[config.mk]
export PLATFORM = asap7
export DESIGN_NAME = stream_mux
export DESIGN_NICKNAME = d
export VERILOG_FILES = /design/src/rtl/stream_mux_pkg.sv /design/src/rtl/stream_mux_rr_arbiter.sv /design/src/rtl/stream_mux.sv
export SDC_FILE = /design/constraint.sdc
export NUM_CORES = 1
export LEC_CHECK = 0
export CORE_MARGIN = 0.75
export CORE_UTILIZATION = 40
export CORNER = TC
export DETAILED_ROUTE_END_ITERATION = 10
export DONT_BUFFER_PORTS = 1
export PLACE_DENSITY = 0.68
export REMOVE_ABC_BUFFERS = 1
export SLEW_MARGIN = 20
export SYNTH_ARGS = -nofsm -noshare
export SYNTH_HDL_FRONTEND = slang
export SYNTH_SLANG_ARGS = --single-unit
[constraint.sdc]
# times in ps, capacitances in fF
create_clock -name clk -period 840 [get_ports clk]
set_clock_uncertainty 5 [all_clocks]
set_input_delay 42 -clock clk [delete_from_list [all_inputs] [get_ports clk]]
set_output_delay 42 -clock clk [all_outputs]
set_load 5 [all_outputs]
[src/rtl/stream_mux_pkg.sv]
// Shared constants for the stream multiplexer: mode encodings and default geometry.
package stream_mux_pkg;

    localparam int unsigned DEF_NUM_IN = 4;
    localparam int unsigned DEF_WIDTH  = 8;
    localparam int unsigned DEF_SEL_W  = 2;

    localparam logic MODE_SEL = 1'b0;
    localparam logic MODE_RR  = 1'b1;

    // Channel index reached by stepping 'off' positions past 'base', modulo n.
    function automatic int unsigned wrap_idx(input int unsigned base,
                                             input int unsigned off,
                                             input int unsigned n);
        return (base + off) % n;
    endfunction

endpackage

[src/rtl/stream_mux_rr_arbiter.sv]
// Combinational round-robin arbiter: picks the first requester after ptr, wrapping modulo NUM_IN.
module rr_arbiter
    import stream_mux_pkg::*;
#(
    parameter int unsigned NUM_IN = DEF_NUM_IN,
    parameter int unsigned SEL_W  = DEF_SEL_W
) (
    input  logic [NUM_IN-1:0] req,
    input  logic [SEL_W-1:0]  ptr,
    input  logic              enable,
    output logic [NUM_IN-1:0] grant_c,
    output logic [SEL_W-1:0]  grant_idx_c,
    output logic              grant_valid_c
);

    int unsigned cand;

    // Search ptr+1 .. ptr+NUM_IN; the last step revisits ptr itself.
    always_comb begin
        grant_c       = '0;
        grant_idx_c   = '0;
        grant_valid_c = 1'b0;
        cand          = 0;
        for (int unsigned k = 1; k <= NUM_IN; k++) begin
            cand = wrap_idx(32'(ptr), k, NUM_IN);
            if (enable && !grant_valid_c && req[cand]) begin
                grant_valid_c = 1'b1;
                grant_idx_c   = SEL_W'(cand);
                grant_c[cand] = 1'b1;
            end
        end
    end

endmodule

[src/rtl/stream_mux.sv]
// N-input valid/ready multiplexer with explicit-select or round-robin arbitration
// feeding a one-entry registered output stage.
module stream_mux
    import stream_mux_pkg::*;
#(
    parameter int unsigned NUM_IN = DEF_NUM_IN,
    parameter int unsigned WIDTH  = DEF_WIDTH,
    parameter int unsigned SEL_W  = DEF_SEL_W
) (
    input  logic                    clk,
    input  logic                    reset,
    input  logic                    rr_mode,
    input  logic [SEL_W-1:0]        sel,
    input  logic [NUM_IN-1:0]       in_valid,
    input  logic [NUM_IN*WIDTH-1:0] in_data,
    output logic [NUM_IN-1:0]       in_ready,
    output logic                    out_valid,
    output logic [WIDTH-1:0]        out_data,
    output logic [SEL_W-1:0]        out_chan,
    input  logic                    out_ready
);

    logic [SEL_W-1:0]  rr_ptr;

    logic [NUM_IN-1:0] arb_grant_c;
    logic [SEL_W-1:0]  arb_idx_c;
    logic              arb_valid_c;

    logic              sel_hit_c;
    logic [NUM_IN-1:0] grant_oh_c;
    logic [SEL_W-1:0]  grant_idx_c;
    logic              grant_valid_c;
    logic              can_load_c;
    logic              xfer_c;

    rr_arbiter #(
        .NUM_IN (NUM_IN),
        .SEL_W  (SEL_W)
    ) u_arb (
        .req           (in_valid),
        .ptr           (rr_ptr),
        .enable        (rr_mode == MODE_RR),
        .grant_c       (arb_grant_c),
        .grant_idx_c   (arb_idx_c),
        .grant_valid_c (arb_valid_c)
    );

    // Select mode: an out-of-range index simply grants nothing.
    always_comb begin
        sel_hit_c = 1'b0;
        if (32'(sel) < NUM_IN) begin
            sel_hit_c = in_valid[sel];
        end
    end

    always_comb begin
        grant_oh_c    = '0;
        grant_idx_c   = '0;
        grant_valid_c = 1'b0;
        if (rr_mode == MODE_RR) begin
            grant_oh_c    = arb_grant_c;
            grant_idx_c   = arb_idx_c;
            grant_valid_c = arb_valid_c;
        end else if (sel_hit_c) begin
            grant_oh_c    = NUM_IN'(1) << sel;
            grant_idx_c   = sel;
            grant_valid_c = 1'b1;
        end
    end

    // The output slot may refill in the same cycle it drains.
    assign can_load_c = !out_valid || out_ready;
    assign xfer_c     = can_load_c && grant_valid_c && !reset;
    assign in_ready   = xfer_c ? grant_oh_c : '0;

    always_ff @(posedge clk) begin
        if (reset) begin
            out_valid <= 1'b0;
            out_data  <= '0;
            out_chan  <= '0;
            rr_ptr    <= SEL_W'(NUM_IN - 1);
        end else if (xfer_c) begin
            out_valid <= 1'b1;
            out_data  <= in_data[32'(grant_idx_c)*WIDTH +: WIDTH];
            out_chan  <= grant_idx_c;
            rr_ptr    <= grant_idx_c;
        end else if (out_ready) begin
            out_valid <= 1'b0;
        end
    end

endmodule

==> results list, run 1 <==
- Crit path max-delay family: compound AO/OA/AOI/OAI gates
* Measured slew at the worst slew-check pin: 122 ps
- Among all flip-flop cells after synthesis, the most frequent one is DFFHQNx1_ASAP7_75t_R.
- The finished cells cover 21.2 um^2.
- Die height: 8.64 um
* NumNets Final: 227
- Post-CTS repair changed the size of 0 cells.
* Syn. warnings: 1
- Counting the fill cells in the layout gives 271.
- Power spread over the standard cell area amounts to 8240 nW/um^2.
* Worst-case headroom to the max-slew limit: 61.8%
- The number of buffers and inverters on the critical path is 1.
* PnR worst setup slack: 325 ps
- Among all stages on the critical path, the largest delay is contributed by DFFHQNx1_ASAP7_75t_R.
- Global placement routability congestion: 0.493
- Fraction of final layout cells sized beyond drive strength 1: 38.0%
- Setup repair after global routing left no endpoint under its margin.
- After the flow finishes, the layout carries non-filler instances totaling 236.
* Category of the worst setup path capture point: output pin
* Initial cell density of the core: 40.8%
- After clock tree synthesis, the flow added hold-fix buffers numbering 0.
- Once detail routing completed, the nets flagged for antenna violations numbered 0.
- CP Max Fanout: 15
* Clock-pin slew of the registers on the worst-case setup and hold paths: 23 ps
* Commonest cells after routing, fill and taps aside: 32 x INVx1_ASAP7_75t_R, 24 x AND2x2_ASAP7_75t_R, 24 x NOR2x1_ASAP7_75t_R
* Portion of the clock cycle consumed by the worst path in the final layout: 61.3%
* Highest achievable clock rate: 1940 MHz
* Leading cell type in the layout, fill and taps excluded: INVx1_ASAP7_75t_R
* Max-cap violations: 0
- Die Area: 74.6 um^2
- The final hold violation count is 0.
- The biggest area contributor in the post-synthesis netlist is DFFHQNx1_ASAP7_75t_R.
* Number of design rule violations left after detail routing: 0
* Wirelength per Cell: 1.60 um
- The later pin in the worst-skew pair is clocked with a latency of 41 ps.
- Worst Path Class, Setup: reg2out
- Vias in the first global route: 1471
- The repair_antennas step left the layout with diodes totalling 0.
* Total setup buffers inserted after CTS: 0
- After synthesis, the cell types taking the most area are DFFHQNx1_ASAP7_75t_R 19%, OA21x2_ASAP7_75t_R 11%, AND2x2_ASAP7_75t_R 10%.
- Clock sinks: 13
* Pin count of the biggest net entering global routing: 31
- Max IR drop VDD: 1.92 mV
- Dpl ws: 352 ps
- Hold Worst Slack: 10.1 ps
- The area growth from synthesis to layout is 4.01%.
* Max-slew violation count: 0
* FF+latch count, synth: 13
- In this run the cell area measured after placement is 20.9 um^2.
- Summed over all layers, the global routing overflow is 0.
* Register-to-Register Setup Slack: 343 ps
- HP Class: in2reg
- Total global routing track utilization: 6.23%
* Clk Tree Root Cell: BUFx2_ASAP7_75t_R
- Count of input and output buffers: 0
- Power comes to 0.175 mW.
* I/O Pins: 57
* Core utilization of the finished layout: 42.4%
- The routed layout has 1523 vias.
- Counting flops with an async set or reset pin after synthesis yields a share of 0%.
* Cells along the critical path: INVx1, OA211x2, OA211x2, OR5x1, AND2x2, OA211x2
- Proportion of synthesized chip area in sequential cells: 18.6%
- Detailed-router iteration count before antenna repair: 2
- After detailed routing, the total wire length is 378 um.
- The synthesized netlist contains 28 unique library cells.
- Number of violations reported at the end of detailed-routing iteration 0: 62
* Final TNS setup: 0 ps
* Post-synth top area share: 18.6%
- Total number of placement rows: 26
- Using the TritonRoute via totals, the vias-per-cell ratio works out to 6.45.
- Subtracting the final worst setup slack from the clock period gives 515 ps.
- Die Span X: 8.64 um
- Clock tree from TritonCTS: done
* # placed instances: 232
- HPWL after detailed placement: 303 um
* Avg Synthesized Cell Area: 0.107 um^2
* Worst setup SP type: flip-flop
- Required time of the worst setup path: 793 ps
- Num CTS Buffers: 3
- Data on the critical path arrives at its endpoint at 468 ps.
* Pleak: 16.7 nW
* Maximum level of the CTS H-tree: 1
* Maximum count of clock buffers along a single path: 2
* First-pass GRT wire length: 617 um
* Slowest cell delay on critical path: 103 ps
* Core outline area: 50.0 um^2
* Number of setup violations in the final report: 0
- The most numerous cell type found on the critical path is OA211x2_ASAP7_75t_R.
- Netlist area before placement: 20.4 um^2
* Run status: complete, no violations
* Number of instances in the synthesized netlist: 190
[final timing paths]
| kind | cells past startpoint | to | start |
|---|---|---|---|
| min reg2reg | 2 | out_data[2]$_SDFFE_PP0P_ | out_data[2]$_SDFFE_PP0P_ |
| max | 6 | in_ready[1] | rr_ptr[0]$_SDFFE_PP1P_ |
| min | 2 | out_valid$_SDFFE_PP0P_ | out_ready |
| max reg2reg | 8 | out_data[5]$_SDFFE_PP0P_ | rr_ptr[0]$_SDFFE_PP1P_ |
[layout make-up]
| cell class | count | area [um^2] | area share (%) |
|---|---|---|---|
| Multi-Input combinational cell | 134 | 14.1 | 66.6 |
| Sequential cell | 13 | 3.79 | 17.9 |
| Tap cell | 52 | 1.52 | 7.15 |
| Inverter | 33 | 1.49 | 7.01 |
| Clock buffer | 4 | 0.292 | 1.37 |
[flip-flops by register name, indices dropped and copies added, names as in the netlist]
| name | flops |
|---|---|
| out_valid | 1 |
| rr_ptr | 2 |
| out_chan | 2 |
| out_data | 8 |
[layer usage]
metal / global-route usage, % / part of all wire (%) / vias to the layer above / wire length (um)
M1: - / - / 633 / -
M2: 13.5 / 39 / 750 / 148
M3: 12.2 / 46 / 104 / 173
M4: 2.13 / 8.7 / 36 / 33
M5: 2.35 / 6.1 / 0 / 23
M6: 0 / 0 / 0 / 0
M7: 0 / 0 / - / 0
[worst reg2reg max path, delay by kind of cell (launching register included)]
family,cells,stage delay (ps)
DFF,1,98
buffers and inverters,2,109
and+or+nand+nor,2,122
AOI/OAI and AO/OA,4,160
[kinds of logic (layout without fill, tap and decap cells)]
logic type / Yosys count / count (layout) / share of synthesized area (%)
AOI/OAI and AO/OA: 62 / 62 / 37.4
buffers and inverters: 43 / 37 / 12.2
DFF: 13 / 13 / 18.6
and+or+nand+nor: 72 / 72 / 31.9
[power by group]
part,internal (mW),switching [mW]
clock,0.00483,0.00587
combinational,0.0538,0.0694
sequential,0.0319,0.00910
total,0.0905,0.0843
[cell usage after synthesis, types with 4 or more instances]
cell                  instances
AND2x2_ASAP7_75t_R           24
AND3x1_ASAP7_75t_R            5
AO21x1_ASAP7_75t_R            9
AOI21x1_ASAP7_75t_R           4
AOI22x1_ASAP7_75t_R           4
BUFx2_ASAP7_75t_R             4
DFFHQNx1_ASAP7_75t_R         13
INVx1_ASAP7_75t_R            32
NAND2x1_ASAP7_75t_R           6
NOR2x1_ASAP7_75t_R           24
OA211x2_ASAP7_75t_R           6
OA21x2_ASAP7_75t_R           22
OA31x2_ASAP7_75t_R            6
OR4x1_ASAP7_75t_R             4
Power figures use the tool's default switching activity.
==> run 2: changes to the inputs <==
--- a/config.mk
+++ b/config.mk
@@ -10,7 +10,7 @@
 export CORNER = TC
 export DETAILED_ROUTE_END_ITERATION = 10
 export DONT_BUFFER_PORTS = 1
-export PLACE_DENSITY = 0.68
+export PLACE_DENSITY = 0.7
 export REMOVE_ABC_BUFFERS = 1
 export SLEW_MARGIN = 20
 export SYNTH_ARGS = -nofsm -noshare
==> constraint.sdc (replaced) <==
# times in ps, capacitances in fF
create_clock -name clk -period 450 [get_ports clk]
set_clock_uncertainty 5 [all_clocks]
set_input_delay 22.5 -clock clk [delete_from_list [all_inputs] [get_ports clk]]
set_output_delay 22.5 -clock clk [all_outputs]
set_load 5 [all_outputs]
==> run 2 against run 1 <==
Routed wire length grew 3.2%. Largest power group unchanged. Flip-flop and latch count is the same. Core utilization grew 1.7 points. Sequential power grew 73%. Clock power grew to 2.6 times the previous value. Critical endpoint unchanged.
==> results list, run 2 (synthesis gave the netlist of run 1 again) <==
- Die Span X: 8.64 um (unchanged)
* Measured slew at the worst slew-check pin: 77.5 ps (was 122 ps)
- Vias in the first global route: 1488 (was 1471)
- Cells along the critical path: INVx1, OA211x2, OA211x2, OR5x1, AND2x2, OA211x2 (unchanged)
- The classification of the worst setup path is reg2out (unchanged).
- The number of failing setup endpoints in the final timing report is 0 (unchanged).
- The root buffer selected by CTS is BUFx2_ASAP7_75t_R (unchanged).
- Clock tree from TritonCTS: done (unchanged)
- The violation count after the first detailed-routing iteration is 58 (was 62).
- Clk Latency, worst-skew pair: 42 ps (was 41 ps)
* Commonest cells after routing, fill and taps aside: 32 x INVx1_ASAP7_75t_R, 24 x AND2x2_ASAP7_75t_R, 24 x NOR2x1_ASAP7_75t_R (unchanged)
* Maximum count of clock buffers along a single path: 2 (unchanged)
* Most used routing layer in global routing: M3 (was M2)
- The most used cell along the critical path is OA211x2_ASAP7_75t_R (unchanged).
- Total placed instance area: 21.3 um^2 (was 20.9 um^2)
- The worst path needs 437 ps of the cycle, external delays included.
* Worst EP arrival: 410 ps (was 468 ps)
- Unrepaired setup endpoints after global routing: false (unchanged).
- The core occupancy in the finished layout was 44.1% (was 42.4%).
- The total clock buffers created by CTS was 3 (unchanged).
- The share of cells above drive strength 1 came to 40.6% (was 38.0%).
- The setup slack at placement is 31.9 ps (was 352 ps).
- The aggregate negative setup slack is 0 ps (unchanged).
- The maximum number of pins on one net before global-route repair is 31 (unchanged).
- The count of pins over their slew limit was 0 (unchanged).
- The number of vias after detailed routing is 1558 (was 1523).
* Total congestion overflow after global routing: 0 (unchanged)
- Area delta synth->final: 8.08% (was 4.01%)
* Slowest CP cell: DFFHQNx1_ASAP7_75t_R (unchanged)
- Slowest cell delay on critical path: 75 ps (was 103 ps)
- The net count of the finished layout came to 235 (was 227).
* Wirelength per Cell: 1.60 um (about the same)
* Total Power Consumption: 0.346 mW (was 0.175 mW)
- Highest achievable clock rate: 2290 MHz
* Clock-pin slew of the registers on the worst-case setup and hold paths: 26 ps (was 23 ps)
- Number of flip-flops in the largest register: 8 (unchanged)
* Fraction of M3 tracks used by global routing: 12.7% (was 12.2%)
- The non-filler instance count after layout was 244 (was 236).
- The total core area was 50.0 um^2 (unchanged).
* Required time of the worst setup path: 423 ps (was 793 ps)
- The critical-path maximum fanout came to 11 (was 15).
- The number of input and output port buffers inserted was 0 (unchanged).
- Biggest regs: out_data (8), out_chan (2), rr_ptr (2) (unchanged)
* Die Area: 74.6 um^2 (unchanged)
- The final hold violation count came to 0 (unchanged).
- Detailed-router iteration count before antenna repair: 2 (unchanged)
* I/O Pins: 57 (unchanged)
- Worst-case headroom to the max-slew limit: 75.8% (was 61.8%)
- Buf/Inv on CP: 1 (unchanged)
- The number of levels the H-tree was split into came to 1 (unchanged).
- Max-cap violations: 0 (unchanged)
* ANT nets after route: 0 (unchanged)
* HP Class: in2reg (unchanged)
* Number of design rule violations left after detail routing: 0 (unchanged)
- Category of the worst setup path capture point: output pin (unchanged)
- HPWL after detailed placement: 315 um (was 303 um)
- The maximum vdd drop came to 3.03 mV (was 1.92 mV).
- Vias per cell: 6.39 (was 6.45)
- Worst setup SP type: flip-flop (unchanged)
- The starting utilization of the core area came to 40.8% (unchanged).
- Largest Register: out_data (unchanged)
- The leakage power came to 17.8 nW (was 16.7 nW).
- Global placement routability congestion: 0.490 (was 0.493)
* Run status: complete, no violations (unchanged)
* Clock sinks: 13 (unchanged)
- The final critical path takes up 97.1% of the cycle.
- The final hold slack is 3.37 ps (was 10.1 ps).
* PnR worst setup slack: 13.0 ps (was 325 ps)
- Total global routing track utilization: 6.35% (was 6.23%)
- The most common cell after layout, fill and taps aside is INVx1_ASAP7_75t_R (unchanged).
- The M2 demand-to-capacity share in global routing came to 12.5% (was 13.5%).
- Fill cells: 276 (was 271)
* Total Routed Length: 390 um (was 378 um)
* First-pass GRT wire length: 625 um (was 617 um)
* GR M4 Demand/Resource: 2.51% (was 2.13%)
- The cell area after layout was 22.0 um^2 (was 21.2 um^2).
- The kind of cell adding the most delay to the critical path is compound AO/OA/AOI/OAI gates (unchanged).
- The power per cell area was 15700 nW/um^2 (was 8240 nW/um^2).
- The number of cells in the design after placement was 236 (was 232).
* Total number of placement rows: 26 (unchanged)
- The final antenna diode count came to 0 (unchanged).
- The die boundary height is 8.64 um (unchanged).
-- run 2: cell types whose count changed in the layout (fill, tap and decap cells not counted) --
cell | before | now
BUFx3_ASAP7_75t_R | 0 | 3
BUFx10_ASAP7_75t_R | 0 | 1
BUFx2_ASAP7_75t_R | 4 | 7
BUFx6f_ASAP7_75t_R | 0 | 1
-- run 2: area by class of cell --
| type | count | area (um^2) | area share, % |
|---|---|---|---|
| inverters | 33 | 1.49 | 6.75 |
| well taps | 52 | 1.52 | 6.88 |
| multi-input cells | 134 | 14.1 | 64.1 |
| clock buffers | 4 | 0.423 | 1.92 |
| repair buffers | 8 | 0.700 | 3.17 |
| flip-flops and latches | 13 | 3.79 | 17.2 |
-- run 2: worst register-to-register path, stage by stage, from the launching register on --
cell and delay, ps:
DFFHQNx1_ASAP7_75t_R 75, INVx1_ASAP7_75t_R 46, OA211x2_ASAP7_75t_R 48, OA211x2_ASAP7_75t_R 47
OR5x1_ASAP7_75t_R 54, AND4x2_ASAP7_75t_R 25, BUFx6f_ASAP7_75t_R 26, AND2x2_ASAP7_75t_R 32
AO21x1_ASAP7_75t_R 21, AO222x2_ASAP7_75t_R 41
-- run 2: layer usage --
layer | wire, um | up-vias | part of all wire (%)
M1 | - | 649 | -
M2 | 141 | 763 | 36
M3 | 182 | 102 | 47
M4 | 37 | 44 | 9.5
M5 | 29 | 0 | 7.4
M6 | 0 | 0 | 0
M7 | 0 | - | 0
-- run 2: path summary, 6_finish.rpt --
kind                               to  slack (ps)  cells after the start                    from
max                       in_ready[1]          13                      6  rr_ptr[0]$_SDFFE_PP1P_
min          out_data[5]$_SDFFE_PP0P_           3                      2             in_data[29]
max reg2reg  out_data[5]$_SDFFE_PP0P_          28                      9  rr_ptr[0]$_SDFFE_PP1P_
min reg2reg    rr_ptr[1]$_SDFFE_PP1P_          69                      1  rr_ptr[1]$_SDFFE_PP1P_
-- run 2: repair_timing --
item,4_1_cts,5_1_grt
endpoints found under the hold margin,2,2
setup buffers,0,0
gates resized for setup,0,0
hold buffers,2,2
-- run 2: report_power, final --
| group | switching [mW] | leakage [nW] | internal [mW] | total (mW) |
|---|---|---|---|---|
| Combinational | 0.139 | 14.4 | 0.108 | 0.247 |
| Sequential | 0.0113 | 2.92 | 0.0595 | 0.0708 |
| Clock | 0.0119 | 0.512 | 0.0161 | 0.0280 |
| Total | 0.162 | 17.8 | 0.184 | 0.346 |
==> run 3: changes to the inputs <==
--- a/config.mk
+++ b/config.mk
@@ -5,12 +5,13 @@
 export SDC_FILE = /design/constraint.sdc
 export NUM_CORES = 1
 export LEC_CHECK = 0
+export BUFFER_PORTS_ARGS = -buffer_cell BUFx2_ASAP7_75t_R
 export CORE_MARGIN = 0.75
 export CORE_UTILIZATION = 40
 export CORNER = TC
+export CTS_BUF_LIST = BUFx4_ASAP7_75t_R BUFx8_ASAP7_75t_R
 export DETAILED_ROUTE_END_ITERATION = 10
-export DONT_BUFFER_PORTS = 1
-export PLACE_DENSITY = 0.7
+export PLACE_DENSITY = 0.8
 export REMOVE_ABC_BUFFERS = 1
 export SLEW_MARGIN = 20
 export SYNTH_ARGS = -nofsm -noshare
==> run 3 against run 2 <==
Via count is 15% higher. Clock-buffer cell count is 1 lower. First-iteration DRC count is 40% lower. Sequential power is 3.4% lower. Combinational power is 9.7% higher. Critical path depth is 2 higher. Total power is 5.0% higher. Global-route usage is 0.34 points higher. Sequential share of layout area is 2.5 points lower. Design area is 17% higher. Largest cell class unchanged.
==> results list, run 3 (synthesis gave the netlist of run 1 again) <==
- The most common cell after layout, fill and taps aside is BUFx2_ASAP7_75t_R (was INVx1_ASAP7_75t_R).
* Clock-pin slew of the registers on the worst-case setup and hold paths: 18 ps (was 26 ps)
- Number of flip-flops in the largest register: 8 (unchanged)
- The actual transition at the worst max-transition pin was 72.8 ps (was 77.5 ps).
* Largest Register: out_data (unchanged)
- The final hold violation count is 0 (unchanged).
- The final wirelength came to 403 um (was 390 um).
- I/O Pins: 57 (unchanged)
- The number of cells on the worst hold path is 3 (was 2).
- Run status: complete, no violations (unchanged).
- The placed wire-length estimate came to 335 um (was 315 um).
* Total power per unit cell area: 14100 nW/um^2 (was 15700 nW/um^2)
- The per-cell via count in the routed design came to 6.04 (was 6.39).
- The worst reg-to-reg path cell count came to 10 (was 9).
- The worst slew margin relative to its limit came to 77.3% (was 75.8%).
* Clk Tree Root Cell: BUFx4_ASAP7_75t_R (was BUFx2_ASAP7_75t_R)
- Total number of placement rows: 26 (unchanged)
- First-pass GRT wire length: 665 um (was 625 um)
- HP Class: in2reg (unchanged)
- Total congestion overflow after global routing: 0 (unchanged)
- ANT nets after route: 0 (unchanged)
- N_diodes: 0 (unchanged)
- The maximum vdd drop came to 2.96 mV (was 3.03 mV).
- The combined global-route utilization of all metal layers came to 6.69% (was 6.35%).
* Num CTS Buffers: 3 (unchanged)
- CP Max Fanout: 14 (was 11)
- The average wire per cell in the routed design is 1.36 um (was 1.60 um).
- Die Area: 74.6 um^2 (unchanged)
- Final Critical Period: 437 ps (about the same)
* Number of setup violations in the final report: 0 (unchanged)
- The share of cells above drive strength 1 came to 53.3% (was 40.6%).
- Highest achievable clock rate: 2290 MHz (about the same)
- The worst endpoint required time came to 423 ps (about the same).
- The via count of the first global-routing pass came to 1685 (was 1488).
- The startpoint of the tightest hold check path is out_ready (was in_data[29]).
- The max-capacitance violation count came to 0 (unchanged).
- Clk Latency, worst-skew pair: 49 ps (was 42 ps)
- The count of unresolved DRC violations after routing came to 0 (unchanged).
* Detailed-router iteration count before antenna repair: 2 (unchanged)
- Commonest cells after routing, fill and taps aside: 56 x BUFx2_ASAP7_75t_R, 32 x INVx1_ASAP7_75t_R, 24 x NOR2x1_ASAP7_75t_R (was 32 x INVx1_ASAP7_75t_R, 24 x AND2x2_ASAP7_75t_R, 24 x NOR2x1_ASAP7_75t_R)
* Maximum count of clock buffers along a single path: 2 (unchanged)
* Area delta synth->final: 26.4% (was 8.08%)
- NumNets Final: 287 (was 235)
* Unrepaired setup endpoints after global routing: false (unchanged)
- Number of violations reported at the end of detailed-routing iteration 0: 35 (was 58)
- The post-cts hold buffer count was 0 (was 2).
* End of the worst register-to-register path: out_data[2]$_SDFFE_PP0P_ (was out_data[5]$_SDFFE_PP0P_)
- Global placement routability congestion: 0.484 (was 0.490)
* Die Span X: 8.64 um (unchanged)
- Portion of the clock cycle consumed by the worst path in the final layout: 97.0% (was 97.1%)
- The core occupancy in the finished layout is 51.5% (was 44.1%).
* Initial cell density of the core: 40.8% (unchanged)
* Fill cells: 280 (was 276)
- Capture endpoint of the worst hold path: out_valid$_SDFFE_PP0P_ (was out_data[5]$_SDFFE_PP0P_)
* Number of vias in the routed layout: 1787 (was 1558)
- The slack of the worst reg-to-reg path is 35 ps (was 28 ps).
- The total core area came to 50.0 um^2 (unchanged).
- The TritonCTS clock tree was done (unchanged).
* Count of input and output buffers: 56 (was 0)
* Clock sinks: 13 (unchanged)
- Worst EP arrival: 409 ps (was 410 ps)
- Pin count of the biggest net entering global routing: 15 (was 31)
- Worst Path Class, Setup: reg2out (unchanged)
* Biggest regs: out_data (8), out_chan (2), rr_ptr (2) (unchanged)
- Maximum level of the CTS H-tree: 1 (unchanged)
- Max-slew violation count: 0 (unchanged)
- Hold Worst Slack: 2.49 ps (was 3.37 ps)
* Category of the worst setup path capture point: output pin (unchanged)
- The leakage power came to 21.7 nW (was 17.8 nW).
* Launch instance of the worst register-to-register path: rr_ptr[0]$_SDFFE_PP1P_ (unchanged)
- The die boundary height came to 8.64 um (unchanged).
* Worst setup SP type: flip-flop (unchanged)
-- run 3: changes by cell type in the layout (fill, tap and decap cells not counted), sizes merged --
cell / delta
INV: +1
BUF: +51
-- run 3: cell type report --
class	instances	area [um^2]	share of cell area [%]
clock buffers	3	0.306	1.19
clock inverters	1	0.0583	0.226
inverters	33	1.49	5.77
multi-input cells	134	14.2	55.0
flip-flops and latches	13	3.79	14.7
well taps	52	1.52	5.88
repair buffers	60	4.43	17.2
-- run 3: per-layer routing --
| layer | track usage (%) | vias up | wire [um] |
|---|---|---|---|
| M1 | - | 753 | - |
| M2 | 14.6 | 880 | 149 |
| M3 | 13.2 | 118 | 198 |
| M4 | 2.18 | 36 | 36 |
| M5 | 2.41 | 0 | 19 |
| M6 | 0 | 0 | 0 |
| M7 | 0 | - | 0 |
-- run 3: report_power, final --
group          internal, mW  switching [mW]
sequential           0.0598         0.00863
clock                0.0126          0.0113
combinational         0.123           0.148
-- run 3: repair_timing --
item,CTS,global route
setup buffers,0,0
resized for setup,0,1
endpoints found under the setup margin,0,1
-- run 3: how the worst max path moves through the flow --
stage	startpoint	end	cells after the start
floorplan	rr_ptr[0]$_SDFFE_PP1P_	out_data[0]$_SDFFE_PP0P_	8
CTS	rr_ptr[0]$_SDFFE_PP1P_	in_ready[1]	8
detailed placement	rr_ptr[0]$_SDFFE_PP1P_	out_data[2]$_SDFFE_PP0P_	10
global placement	rr_ptr[0]$_SDFFE_PP1P_	out_data[6]$_SDFFE_PP0P_	10
global route	rr_ptr[0]$_SDFFE_PP1P_	in_ready[1]	8
finish	rr_ptr[0]$_SDFFE_PP1P_	in_ready[1]	8
-- run 3: critical path: stages (launching register included) --
cell	delay, ps
DFFHQNx1_ASAP7_75t_R	54
BUFx3_ASAP7_75t_R	34
OR2x2_ASAP7_75t_R	32
AND2x2_ASAP7_75t_R	27
OA211x2_ASAP7_75t_R	46
OR5x1_ASAP7_75t_R	54
AND2x4_ASAP7_75t_R	37
OA211x2_ASAP7_75t_R	43
BUFx2_ASAP7_75t_R	28
-- run 3: through the flow --
stage               cells  area [um^2]  TNS (ps)  worst slack [ps]  total power [mW]
floorplan             180         19.4     -36.3             -7.33             0.290
global placement      292         25.4         0              39.6             0.337
detailed placement    292         25.4         0              35.7             0.340
CTS                   296         25.7         0             0.770             0.363
global route          296         25.8         0              3.36             0.379
finish                296         25.8         0              13.4             0.363
